## config.mk

```make
export PLATFORM = asap7
export DESIGN_NAME = async_fifo_wr_arb
export DESIGN_NICKNAME = d
export VERILOG_FILES = /design/src/rtl/async_fifo_wr_arb.sv
export SDC_FILE = /design/constraint.sdc
export NUM_CORES = 1
export LEC_CHECK = 0
export CAP_MARGIN = 40
export CORE_UTILIZATION = 45
export CORNER = TC
export CTS_CLUSTER_SIZE = 24
export DETAILED_ROUTE_END_ITERATION = 10
export DONT_BUFFER_PORTS = 1
export PLACE_DENSITY = 0.62
export SKIP_LAST_GASP = 1
export SYNTH_ARGS = -nofsm -noshare
export SYNTH_HDL_FRONTEND = slang
export SYNTH_SLANG_ARGS = --single-unit
```

## constraint.sdc

```tcl
# times in ps, capacitances in fF
create_clock -name wclk -period 270 [get_ports wclk]
set_clock_uncertainty 5 [all_clocks]
set_input_delay 13.5 -clock wclk [delete_from_list [all_inputs] [get_ports wclk]]
set_output_delay 13.5 -clock wclk [all_outputs]
set_load 0.5 [all_outputs]
```

## src/rtl/async_fifo_wr_arb.sv

```systemverilog
// Round-robin write-port arbiter for the async FIFO, wclk domain, with a one-word holding register.
// Optional per-requester grant/stall statistics are built when ASYNC_FIFO_WR_ARB_STATS_EN is defined.
module async_fifo_wr_arb #(
    parameter int NREQ     = 4,
    parameter int IDWIDTH  = 2,
    parameter int DWIDTH   = 8,
    parameter int MAXBURST = 4,
    parameter int BCWIDTH  = 3
) (
    input  logic                   wclk,
    input  logic                   reset,
    input  logic [NREQ-1:0]        req,
    input  logic [NREQ*DWIDTH-1:0] din,
    output logic [NREQ-1:0]        gnt,
    output logic                   push,
    output logic [DWIDTH-1:0]      wdata,
    input  logic                   full,
    output logic [IDWIDTH-1:0]     owner,
    output logic                   busy,
    input  logic [IDWIDTH-1:0]     cnt_sel,
    output logic [15:0]            cnt_val
);

    localparam logic [0:0] ST_IDLE  = 1'b0;
    localparam logic [0:0] ST_BURST = 1'b1;

    logic [0:0]         state;
    logic [IDWIDTH-1:0] rr_ptr;
    logic [IDWIDTH-1:0] winner;
    logic [IDWIDTH-1:0] sel;
    logic [BCWIDTH-1:0] burst_cnt;
    logic [BCWIDTH-1:0] burst_nxt;
    logic               out_vld;
    logic               load;
    logic               found;
    logic               grant_en;
    logic [DWIDTH-1:0]  din_arr [NREQ];

    function automatic logic [IDWIDTH-1:0] next_idx(input logic [IDWIDTH-1:0] i);
        return (i == IDWIDTH'(NREQ - 1)) ? '0 : i + 1'b1;
    endfunction

    for (genvar g = 0; g < NREQ; g++) begin : g_din
        assign din_arr[g] = din[g*DWIDTH +: DWIDTH];
    end

    // Reset suppresses both handshakes so a word in flight is dropped rather than pushed.
    assign push      = out_vld & ~full & ~reset;
    assign load      = ~out_vld | push;
    assign busy      = (state == ST_BURST) | out_vld;
    assign burst_nxt = burst_cnt + 1'b1;

    always_comb begin
        found  = 1'b0;
        winner = '0;
        for (int k = 0; k < NREQ; k++) begin
            if (!found && req[(int'(rr_ptr) + k) % NREQ]) begin
                found  = 1'b1;
                winner = IDWIDTH'((int'(rr_ptr) + k) % NREQ);
            end
        end
    end

    always_comb begin
        grant_en = 1'b0;
        sel      = winner;
        if (!reset) begin
            if (state == ST_IDLE) begin
                grant_en = load & found;
            end else begin
                sel      = owner;
                grant_en = req[owner] & load & (burst_cnt < BCWIDTH'(MAXBURST));
            end
        end
        gnt = grant_en ? (NREQ'(1) << sel) : '0;
    end

    always_ff @(posedge wclk) begin
        if (reset) begin
            state     <= ST_IDLE;
            rr_ptr    <= '0;
            owner     <= '0;
            burst_cnt <= '0;
            out_vld   <= 1'b0;
            wdata     <= '0;
        end else begin
            if (grant_en) begin
                wdata   <= din_arr[sel];
                out_vld <= 1'b1;
                owner   <= sel;
            end else if (push) begin
                out_vld <= 1'b0;
            end
            if (state == ST_IDLE) begin
                if (grant_en) begin
                    burst_cnt <= BCWIDTH'(1);
                    if (MAXBURST > 1) state  <= ST_BURST;
                    else              rr_ptr <= next_idx(winner);
                end
            end else if (grant_en) begin
                burst_cnt <= burst_nxt;
                if (burst_nxt == BCWIDTH'(MAXBURST)) begin
                    rr_ptr <= next_idx(owner);
                    state  <= ST_IDLE;
                end
            end else if (!req[owner]) begin
                // Owner dropped: one bubble cycle, re-arbitration starts next cycle.
                rr_ptr <= next_idx(owner);
                state  <= ST_IDLE;
            end
        end
    end

`ifdef ASYNC_FIFO_WR_ARB_STATS_EN
    logic [15:0] gnt_cnt [NREQ];
    logic [15:0] stall_cnt;

    function automatic logic [15:0] sat_inc(input logic [15:0] v);
        return (v == 16'hFFFF) ? v : v + 16'd1;
    endfunction

    always_ff @(posedge wclk) begin
        if (reset) begin
            for (int i = 0; i < NREQ; i++) gnt_cnt[i] <= '0;
            stall_cnt <= '0;
            cnt_val   <= '0;
        end else begin
            for (int i = 0; i < NREQ; i++) begin
                if (gnt[i]) gnt_cnt[i] <= sat_inc(gnt_cnt[i]);
            end
            if (out_vld && full) stall_cnt <= sat_inc(stall_cnt);
            if (int'(cnt_sel) < NREQ)       cnt_val <= gnt_cnt[cnt_sel];
            else if (int'(cnt_sel) == NREQ) cnt_val <= stall_cnt;
            else                            cnt_val <= '0;
        end
    end
`else
    logic unused_cnt_sel;
    assign unused_cnt_sel = ^cnt_sel;
    assign cnt_val        = '0;
`endif

endmodule

```

==> impl_metrics.yaml, run 1 <==
route:
  drtIter0Drc: 47
  ant_nets: 0
  avgViaCountPerCell: 6.231
  vias: 1807
  drtPass1Iterations: 4
  drt-total-wl_um: 507
  wire_per_inst_um: 1.748
  drc: 0
worst_setup_path:
  crit_fanout: 6
  r2r_end: "wdata[7]$_SDFFE_PP0P_"
  arrival_ps: 364
  crit_path_start_kind: "flop"
  crit_required_ps: 312
  crit_type: "flop to flop"
  r2r_cells: 9
  end_kind: "flop"
  reg2reg_slack_ps: -52
  crit_chain: "INVx3 -> OR4x1 -> OA211x2 -> AO32x1 -> BUFx6f -> BUFx6f -> AND2x2 -> OA21x2 -> AO221x2"
  cp_common_cell: "BUFx6f"
  slowest_delay_ps: 69
  r2r_start: "rr_ptr[1]$_SDFFE_PP0P_"
  crit_path_top_delay_cell: "DFFHQNx1"
grt:
  gr-total-overflow: 0
  m4_usage_pct: 3.674
  grt_first_pass_wirelength_um: 763
  grt_pass1_vias: 1721
  grtUsageTotal_pct: 7.868
  m2_usage_pct: 15.60
  grt_start_max_net_pins: 11
  busiest_layer: "M2"
  use_m3_pct: 15.35
floorplan:
  floorplan.rows: 24
  initial_core_util_pct: 46.86
  core_area_um2: 42.69
  die_h_um: 8.667
  pin_count: 73
  die_area_um2: 75.12
  die_w_um: 8.667
sta:
  finalHoldViolCount: 0
  post-route-period-util_pct: 119.3
  timing.final.ws_setup_ps: -52.02
  report.final.slew_viol_count: 0
  worst_pin_slew_ps: 66.03
  fin_crit_ps: 322.0
  setup_violations: 14
  grt_setup_unrepaired: "yes"
  whs_ps: 1.563
  max_freq_ghz: 3.105
  maxSlewHeadroom_pct: 79.37
finish:
  final_common_cell: "BUFx2"
  n_fill_cell: 238
  final_cell_mix: "34 x BUFx2, 27 x BUFx3, 20 x INVx1, 20 x AND2x2"
  fin_cells: 290
  nets: 284
  syn_to_final_growth_pct: 31.19
  final_cell_area_um2: 26.24
  utilization_pct: 61.48
  drive_above_1_share_pct: 53.72
  antennaDiodeCount: 0
outcome:
  status: "finished, violations left"
  violations: "setup timing"
clock_tree:
  clock_tree.buffer_depth: 2
  cts_root_buffer: "BUFx2"
  cts_max_level: 1
  clk_latency_ps: 47
  cts-buffers-inserted: 3
  clkTransAtPathRegs_ps: 32
  cts_tree: "done"
  cts_sinks: 17
synth:
  ys_types: 26
  synth_area_um2: 20.00
  synth_area_per_cell_um2: 0.1075
  ys_seq_area_share_pct: 24.78
  syn-instance-count: 186
  ys.flop_type: "DFFHQNx1"
  async_reset_ff_share_pct: 0
  synth.ff_latch_count: 17
  ys_warn_count: 1
hold_path:
  whs_path_depth: 3
  worstHoldStart: "din[22]"
  min_path_type: "primary input to flop"
  hold_path_end: "wdata[6]$_SDFFE_PP0P_"
place:
  portBuffers: 0
  hpwlAfterDp_um: 359.3
  routabilityCongestion: 0.5120
  dp.cells: 243
  place_ws_ps: -35.52
  placedInstanceArea_um2: 21.97
pwr:
  internal_power_uw: 242.0
  swShare_pct: 33.06
  combPwrFrac_pct: 54.2
  vdd.ir_drop.worst_mv: 2.698
  p_clk_share_pct: 14.7
  cellPowerDensity_nw_per_um2: 13780
  p_leak_nw: 23.47
  p_switching_uw: 119.5
  pwr-share-seq_pct: 31.1
flow_run:
  maxCapViolations: 0
==> kinds of logic (layout without fill, tap and decap cells) <==
kind of cell              after synthesis  count (layout)  share of synthesized area (%)
and+or+nand+nor                        69              69                          30.76
AOI/OAI and AO/OA                      52              52                          29.01
buffers and inverters                  46              87                          14.43
DFF                                    17              17                          24.78
other                                   1              16                         0.2187
xor gates and xnor gates                1               1                         0.8017
==> how the worst max path moves through the flow <==
stage                     slack [ps]               endpoint  cells after the start                    from
after floorplan                  -28  wdata[0]$_SDFFE_PP0P_                      9  rr_ptr[1]$_SDFFE_PP0P_
after global placement           -30  wdata[2]$_SDFFE_PP0P_                      9  rr_ptr[1]$_SDFFE_PP0P_
after detailed placement         -36  wdata[4]$_SDFFE_PP0P_                      9  rr_ptr[1]$_SDFFE_PP0P_
after CTS                        -53                 gnt[3]                      6  rr_ptr[1]$_SDFFE_PP0P_
after global routing             -57                 gnt[2]                      7  rr_ptr[1]$_SDFFE_PP0P_
final                            -52  wdata[7]$_SDFFE_PP0P_                      9  rr_ptr[1]$_SDFFE_PP0P_
==> worst max-delay path, delay by kind of cell (launching register included) <==
family	cells	cell delay, ps
flip-flops	1	69
buffers and inverters	3	58
AO/OA/AOI/OAI	4	133
AND/OR/NAND/NOR	2	56
==> state kept, by name (all words and copies together), names as in the netlist <==
register   flops
rr_ptr         2
state          1
out_vld        1
wdata          8
owner          2
burst_cnt      3
==> metrics by stage <==
step,setup TNS (ps),power (mW)
2_1_floorplan,-237.7,0.2568
3_3_place_gp,-282.9,0.2714
3_5_place_dp,-325.2,0.2734
4_1_cts,-503.6,0.3413
5_1_grt,-678.9,0.3736
6_report,-606.1,0.3615
==> per-layer routing <==
layer  wire length [um]  vias to the layer above  part of all wire [%]
M7                    0                        -                     0
M3                  237                      133                    47
M1                    -                      713                     -
M6                    0                        0                     0
M2                  175                      917                    35
M5                   38                        0                   7.5
M4                   55                       44                    11
==> synth_stat cells (2+ instances only) <==
library cell,instances,area [um2]
INVx1,21,0.9185
OA211x2,8,0.9331
AO221x1,2,0.2916
BUFx6f,2,0.2916
OR3x1,7,0.6124
NAND2x1,9,0.7873
OA21x2,13,1.327
AND3x1,10,0.8748
AO221x2,7,1.123
AO32x1,2,0.2333
DFFHQNx1,17,4.957
AO21x1,17,1.487
OR2x2,4,0.3499
NOR2x1,9,0.7873
BUFx2,21,1.531
AND2x2,26,2.274
AND4x1,2,0.2041
==> repair_timing <==
| item | in CTS | in global routing |
|---|---|---|
| resized for setup | 3 | 9 |
| hold buffers | 22 | 9 |
| cloned | 1 | 0 |
| pin swaps | 2 | 7 |
| setup buffers | 5 | 6 |
| endpoints found under the hold margin | 14 | 5 |
| setup endpoints to repair | 13 | 16 |
==> power groups by stage <==
stage / combinational [mW] / sequential (mW) / clock, mW
after floorplan: 0.143 / 0.114 / 0
after global placement: 0.156 / 0.116 / 0
after detailed placement: 0.158 / 0.116 / 0
after CTS: 0.176 / 0.112 / 0.0535
after global routing: 0.204 / 0.113 / 0.0563
final: 0.196 / 0.113 / 0.0532
==> area by class of cell <==
type	count	area [um2]	area share, %
clock buffers	4	0.4228	1.611
multi-input cells	122	12.66	48.22
repair buffers	61	5.030	19.17
tie cells	16	0.6998	2.667
flip-flops and latches	17	4.972	18.94
inverters	22	1.064	4.056
well taps	48	1.400	5.333
Power figures use the tool's default switching activity.
==> run 2, diff against run 1 <==
--- a/config.mk
+++ b/config.mk
@@ -6,12 +6,12 @@
 export NUM_CORES = 1
 export LEC_CHECK = 0
 export CAP_MARGIN = 40
-export CORE_UTILIZATION = 45
+export CORE_UTILIZATION = 40
 export CORNER = TC
 export CTS_CLUSTER_SIZE = 24
 export DETAILED_ROUTE_END_ITERATION = 10
 export DONT_BUFFER_PORTS = 1
-export PLACE_DENSITY = 0.62
+export PLACE_DENSITY = 0.57
 export SKIP_LAST_GASP = 1
 export SYNTH_ARGS = -nofsm -noshare
 export SYNTH_HDL_FRONTEND = slang
==> impl_metrics.yaml, run 2 (same netlist as run 1, synthesis figures left out) <==
floorplan:
  initial_core_util_pct: 42.22
  die_w_um: 9.071
  pin_count: 73
  die_area_um2: 82.28
  core_area_um2: 47.39
  die_h_um: 9.071
  floorplan.rows: 25
place:
  dp.cells: 248
  routabilityCongestion: 0.5176
  place_ws_ps: -41.23
  hpwlAfterDp_um: 375.3
  portBuffers: 0
  placedInstanceArea_um2: 22.35
finish:
  utilization_pct: 54.00
  final_common_cell: "BUFx3"
  nets: 274
  largest_reg_flops: 8
  top_regs: "wdata x8, burst_cnt x3"
  syn_to_final_growth_pct: 27.91
  final_cell_area_um2: 25.59
  fin_cells: 282
  final_cell_mix: "31 x BUFx3, 24 x AND2x2, 20 x INVx1"
  drive_above_1_share_pct: 52.16
  multi_input_area_um2: 12.61
  final-seq-area_um2: 4.957
  regMostFlops: "wdata"
  n_fill_cell: 260
  antennaDiodeCount: 0
pwr:
  p_clk_share_pct: 11.4
  pwr-share-seq_pct: 32.0
  power_uw: 349.2
  p_leak_nw: 23.02
  swShare_pct: 33.96
  internal_power_uw: 230.6
  cellPowerDensity_nw_per_um2: 13650
  combPwrFrac_pct: 56.6
  vdd.ir_drop.worst_mv: 2.348
  p_switching_uw: 118.6
grt:
  grt_pass1_vias: 1710
  grt_start_max_net_pins: 11
  gr-total-overflow: 0
  grt_first_pass_wirelength_um: 775
  grtUsageTotal_pct: 7.559
route:
  drc: 0
  drt-total-wl_um: 516
  vias: 1777
  wire_per_inst_um: 1.830
  avgViaCountPerCell: 6.301
  drtPass1Iterations: 2
  drtIter0Drc: 30
  ant_nets: 0
clock_tree:
  cts_max_level: 1
  clkTransAtPathRegs_ps: 32
  cts_root_buffer: "BUFx2"
  cts_tree: "done"
  clock_tree.buffer_depth: 2
  cts-buffers-inserted: 3
  clk_latency_ps: 45
  cts_sinks: 17
sta:
  report.final.slew_viol_count: 0
  worst_pin_slew_ps: 59.13
  post-route-period-util_pct: 120.5
  max_freq_ghz: 3.073
  finalHoldViolCount: 0
  setup_violations: 14
  fin_crit_ps: 325.4
  tns_ps: -625.9
  maxSlewHeadroom_pct: 81.52
  timing.final.ws_setup_ps: -55.36
  whs_ps: 1.822
  grt_setup_unrepaired: "yes"
worst_setup_path:
  crit_required_ps: 252
  path_buf_inv: 0
  slowest_delay_ps: 73
  cp_common_cell: "AND2x2"
  crit_chain: "AND2x2 -> AO32x1 -> OA211x2 -> AO221x1 -> AND3x4 -> AND2x2"
  cp_top_family: "compound AO/OA/AOI/OAI gates"
  end_kind: "output port"
  r2r_start: "rr_ptr[1]$_SDFFE_PP0P_"
  arrival_ps: 307
  crit_path_start_kind: "flop"
  crit_path_top_delay_cell: "DFFHQNx1"
  crit_type: "flop to output port"
  cp-startpoint: "rr_ptr[1]$_SDFFE_PP0P_"
  crit_fanout: 5
hold_path:
  worstHoldStart: "din[21]"
  min_path_type: "primary input to flop"
outcome:
  status: "finished, violations left"
  violations: "setup timing"
flow_run:
  maxCapViolations: 0
run 2: changes by cell type in the layout (fill, tap and decap cells not counted), sizes merged:
| cell | delta |
|---|---|
| BUF | -10 |
run 2: path summary, 6_finish.rpt:
kind,endpoint,depth (start not counted),slack (ps)
max,gnt[1],6,-55
min,wdata[5]$_SDFFE_PP0P_,3,2
max reg2reg,wdata[1]$_SDFFE_PP0P_,8,-48
min reg2reg,wdata[3]$_SDFFE_PP0P_,2,65
run 2: layer usage:
layer	wire [um]	vias to the layer above	track usage [%]
M6	0	0	0
M1	-	692	-
M7	0	-	0
M4	78	31	3.516
M2	175	916	14.39
M3	231	138	15.76
M5	30	0	3.030
run 2: power groups by stage:
| stage | Sequential, mW | Combinational (mW) | Clock, mW |
|---|---|---|---|
| 2_1_floorplan | 0.114 | 0.143 | 0 |
| 3_3_place_gp | 0.116 | 0.159 | 0 |
| 3_5_place_dp | 0.115 | 0.162 | 0 |
| 4_1_cts | 0.112 | 0.189 | 0.0408 |
| 5_1_grt | 0.113 | 0.207 | 0.0424 |
| 6_report | 0.112 | 0.198 | 0.0398 |
run 2: tightest hold or removal path, delay by kind of cell:
kind / cells / cell delay (ps)
compound gates: 2 / 45
simple gates: 1 / 11
run 2: final cells by class:
type                            count  share of cell area (%)
Multi-Input combinational cell    122                   49.29
Sequential cell                    17                   19.37
Timing Repair Buffer               51                   17.61
Tap cell                           50                   5.698
Inverter                           22                   4.160
Tie cell                           16                   2.735
Clock buffer                        4                   1.140
run 2: timing repair:
| item | CTS | global route |
|---|---|---|
| pin swaps | 6 | 11 |
| gates cloned | 2 | 0 |
| hold endpoints to repair | 14 | 1 |
| setup endpoints to repair | 16 | 16 |
| hold buffers | 14 | 1 |
| setup buffers | 7 | 6 |
| gates resized for setup | 9 | 3 |
==> run 3, diff against run 2 <==
--- a/config.mk
+++ b/config.mk
@@ -6,12 +6,13 @@
 export NUM_CORES = 1
 export LEC_CHECK = 0
 export CAP_MARGIN = 40
-export CORE_UTILIZATION = 40
+export CORE_UTILIZATION = 55
 export CORNER = TC
 export CTS_CLUSTER_SIZE = 24
 export DETAILED_ROUTE_END_ITERATION = 10
 export DONT_BUFFER_PORTS = 1
-export PLACE_DENSITY = 0.57
+export HOLD_SLACK_MARGIN = 12.0
+export PLACE_DENSITY = 0.74
 export SKIP_LAST_GASP = 1
 export SYNTH_ARGS = -nofsm -noshare
 export SYNTH_HDL_FRONTEND = slang
==> impl_metrics.yaml, run 3 (same netlist as run 1, synthesis figures left out) <==
finish:
  top_regs: "wdata x8, burst_cnt x3"
  multi_input_area_um2: 12.48
  regMostFlops: "wdata"
  final_cell_mix: "53 x BUFx2, 29 x BUFx3, 23 x AND2x2"
  fin_cells: 307
  n_fill_cell: 190
  largest_reg_flops: 8
  final_common_cell: "BUFx2"
  final_cell_area_um2: 27.44
  syn_to_final_growth_pct: 37.17
  antennaDiodeCount: 0
  drive_above_1_share_pct: 57.03
  final-seq-area_um2: 4.957
  nets: 305
  utilization_pct: 77.07
place:
  routabilityCongestion: 0.5441
  placedInstanceArea_um2: 22.38
  place_ws_ps: -38.92
  hpwlAfterDp_um: 366.6
  dp.cells: 245
  portBuffers: 0
sta:
  max_freq_ghz: 3.057
  timing.final.ws_setup_ps: -57.10
  whs_ps: 15.14
  finalHoldViolCount: 0
  setup_violations: 14
  report.final.slew_viol_count: 0
  grt_setup_unrepaired: "yes"
  worst_pin_slew_ps: 59.09
  tns_ps: -712.4
  maxSlewHeadroom_pct: 81.53
  fin_crit_ps: 327.1
  post-route-period-util_pct: 121.1
route:
  vias: 1911
  drtIter0Drc: 38
  avgViaCountPerCell: 6.225
  drtPass1Iterations: 4
  ant_nets: 0
  wire_per_inst_um: 1.726
  drc: 0
  drt-total-wl_um: 530
worst_setup_path:
  end_kind: "output port"
  crit_fanout: 7
  cp_top_family: "compound AO/OA/AOI/OAI gates"
  crit_chain: "BUFx3 -> INVx3 -> OR4x1 -> OA211x2 -> AO32x1 -> BUFx6f -> INVx6 -> AND2x2"
  crit_path_start_kind: "flop"
  crit_required_ps: 252
  slowest_delay_ps: 60
  arrival_ps: 309
  crit_type: "flop to output port"
  crit_path_top_delay_cell: "DFFHQNx1"
  path_buf_inv: 4
grt:
  grt_pass1_vias: 1888
  grt_first_pass_wirelength_um: 829
  gr-total-overflow: 0
  use_m3_pct: 20.28
  grtUsageTotal_pct: 9.852
  m4_usage_pct: 2.391
  grt_start_max_net_pins: 11
  m2_usage_pct: 20.31
  busiest_layer: "M2"
pwr:
  p_leak_nw: 24.92
  vdd.ir_drop.worst_mv: 3.859
  power_uw: 353.3
  cellPowerDensity_nw_per_um2: 12880
floorplan:
  floorplan.rows: 22
  pin_count: 73
  die_h_um: 8.030
  die_w_um: 8.030
  die_area_um2: 64.48
  core_area_um2: 35.60
  initial_core_util_pct: 56.18
clock_tree:
  clkTransAtPathRegs_ps: 29
  clk_latency_ps: 44
  cts_max_level: 1
  cts_sinks: 17
  cts_tree: "done"
  clock_tree.buffer_depth: 2
  cts_root_buffer: "BUFx2"
  cts-buffers-inserted: 3
hold_path:
  min_path_type: "primary input to flop"
flow_run:
  maxCapViolations: 0
outcome:
  violations: "setup timing"
  status: "finished, violations left"
## run 3: area by class of cell
cell class | count | share of cell area, %
sequential | 17 | 18.07
tie | 16 | 2.550
timing repair buffer | 82 | 24.28
tap | 44 | 4.676
inverter | 22 | 3.879
multi-input combinational | 122 | 45.48
clock buffer | 4 | 1.063
## run 3: path summary, 6_finish.rpt
check / from / endpoint / slack, ps / cells after the start
max: rr_ptr[1]$_SDFFE_PP0P_ / gnt[2] / -57 / 8
min: full / out_vld$_SDFFE_PP0P_ / 15 / 4
max reg2reg: rr_ptr[1]$_SDFFE_PP0P_ / wdata[0]$_SDFFE_PP0P_ / -56 / 10
min reg2reg: wdata[3]$_SDFFE_PP0P_ / wdata[3]$_SDFFE_PP0P_ / 68 / 2
## run 3: worst reg2reg max path: stages, from the launching register on
cell	delay, ps
DFFHQNx1	60
BUFx3	24
INVx3	8
OR4x1	34
OA211x2	38
AO32x1	41
BUFx6f	28
INVx6	12
BUFx4f	19
AO21x1	19
AO221x2	28
## run 3: what timing repair did
action                                 CTS  global route
hold buffers                            47             0
gates cloned                             1             2
setup buffers                            5             3
endpoints found under the hold margin   17             0
gates resized for setup                  4             7
setup endpoints to repair               15            15
pin swaps                                1             5
## run 3: report_power, final
part	switching (mW)	total [mW]	leakage, nW	internal [mW]
sequential	0.00810	0.112	3.83	0.103
combinational	0.0887	0.204	20.8	0.115
clock	0.0226	0.0378	0.273	0.0151
total	0.119	0.353	24.9	0.234
## run 3: metal layers
layer / vias to the layer above / wire length (um)
M1: 755 / -
M7: - / 0
M6: 0 / 0
M5: 0 / 35
M2: 944 / 180
M3: 164 / 259
M4: 48 / 54
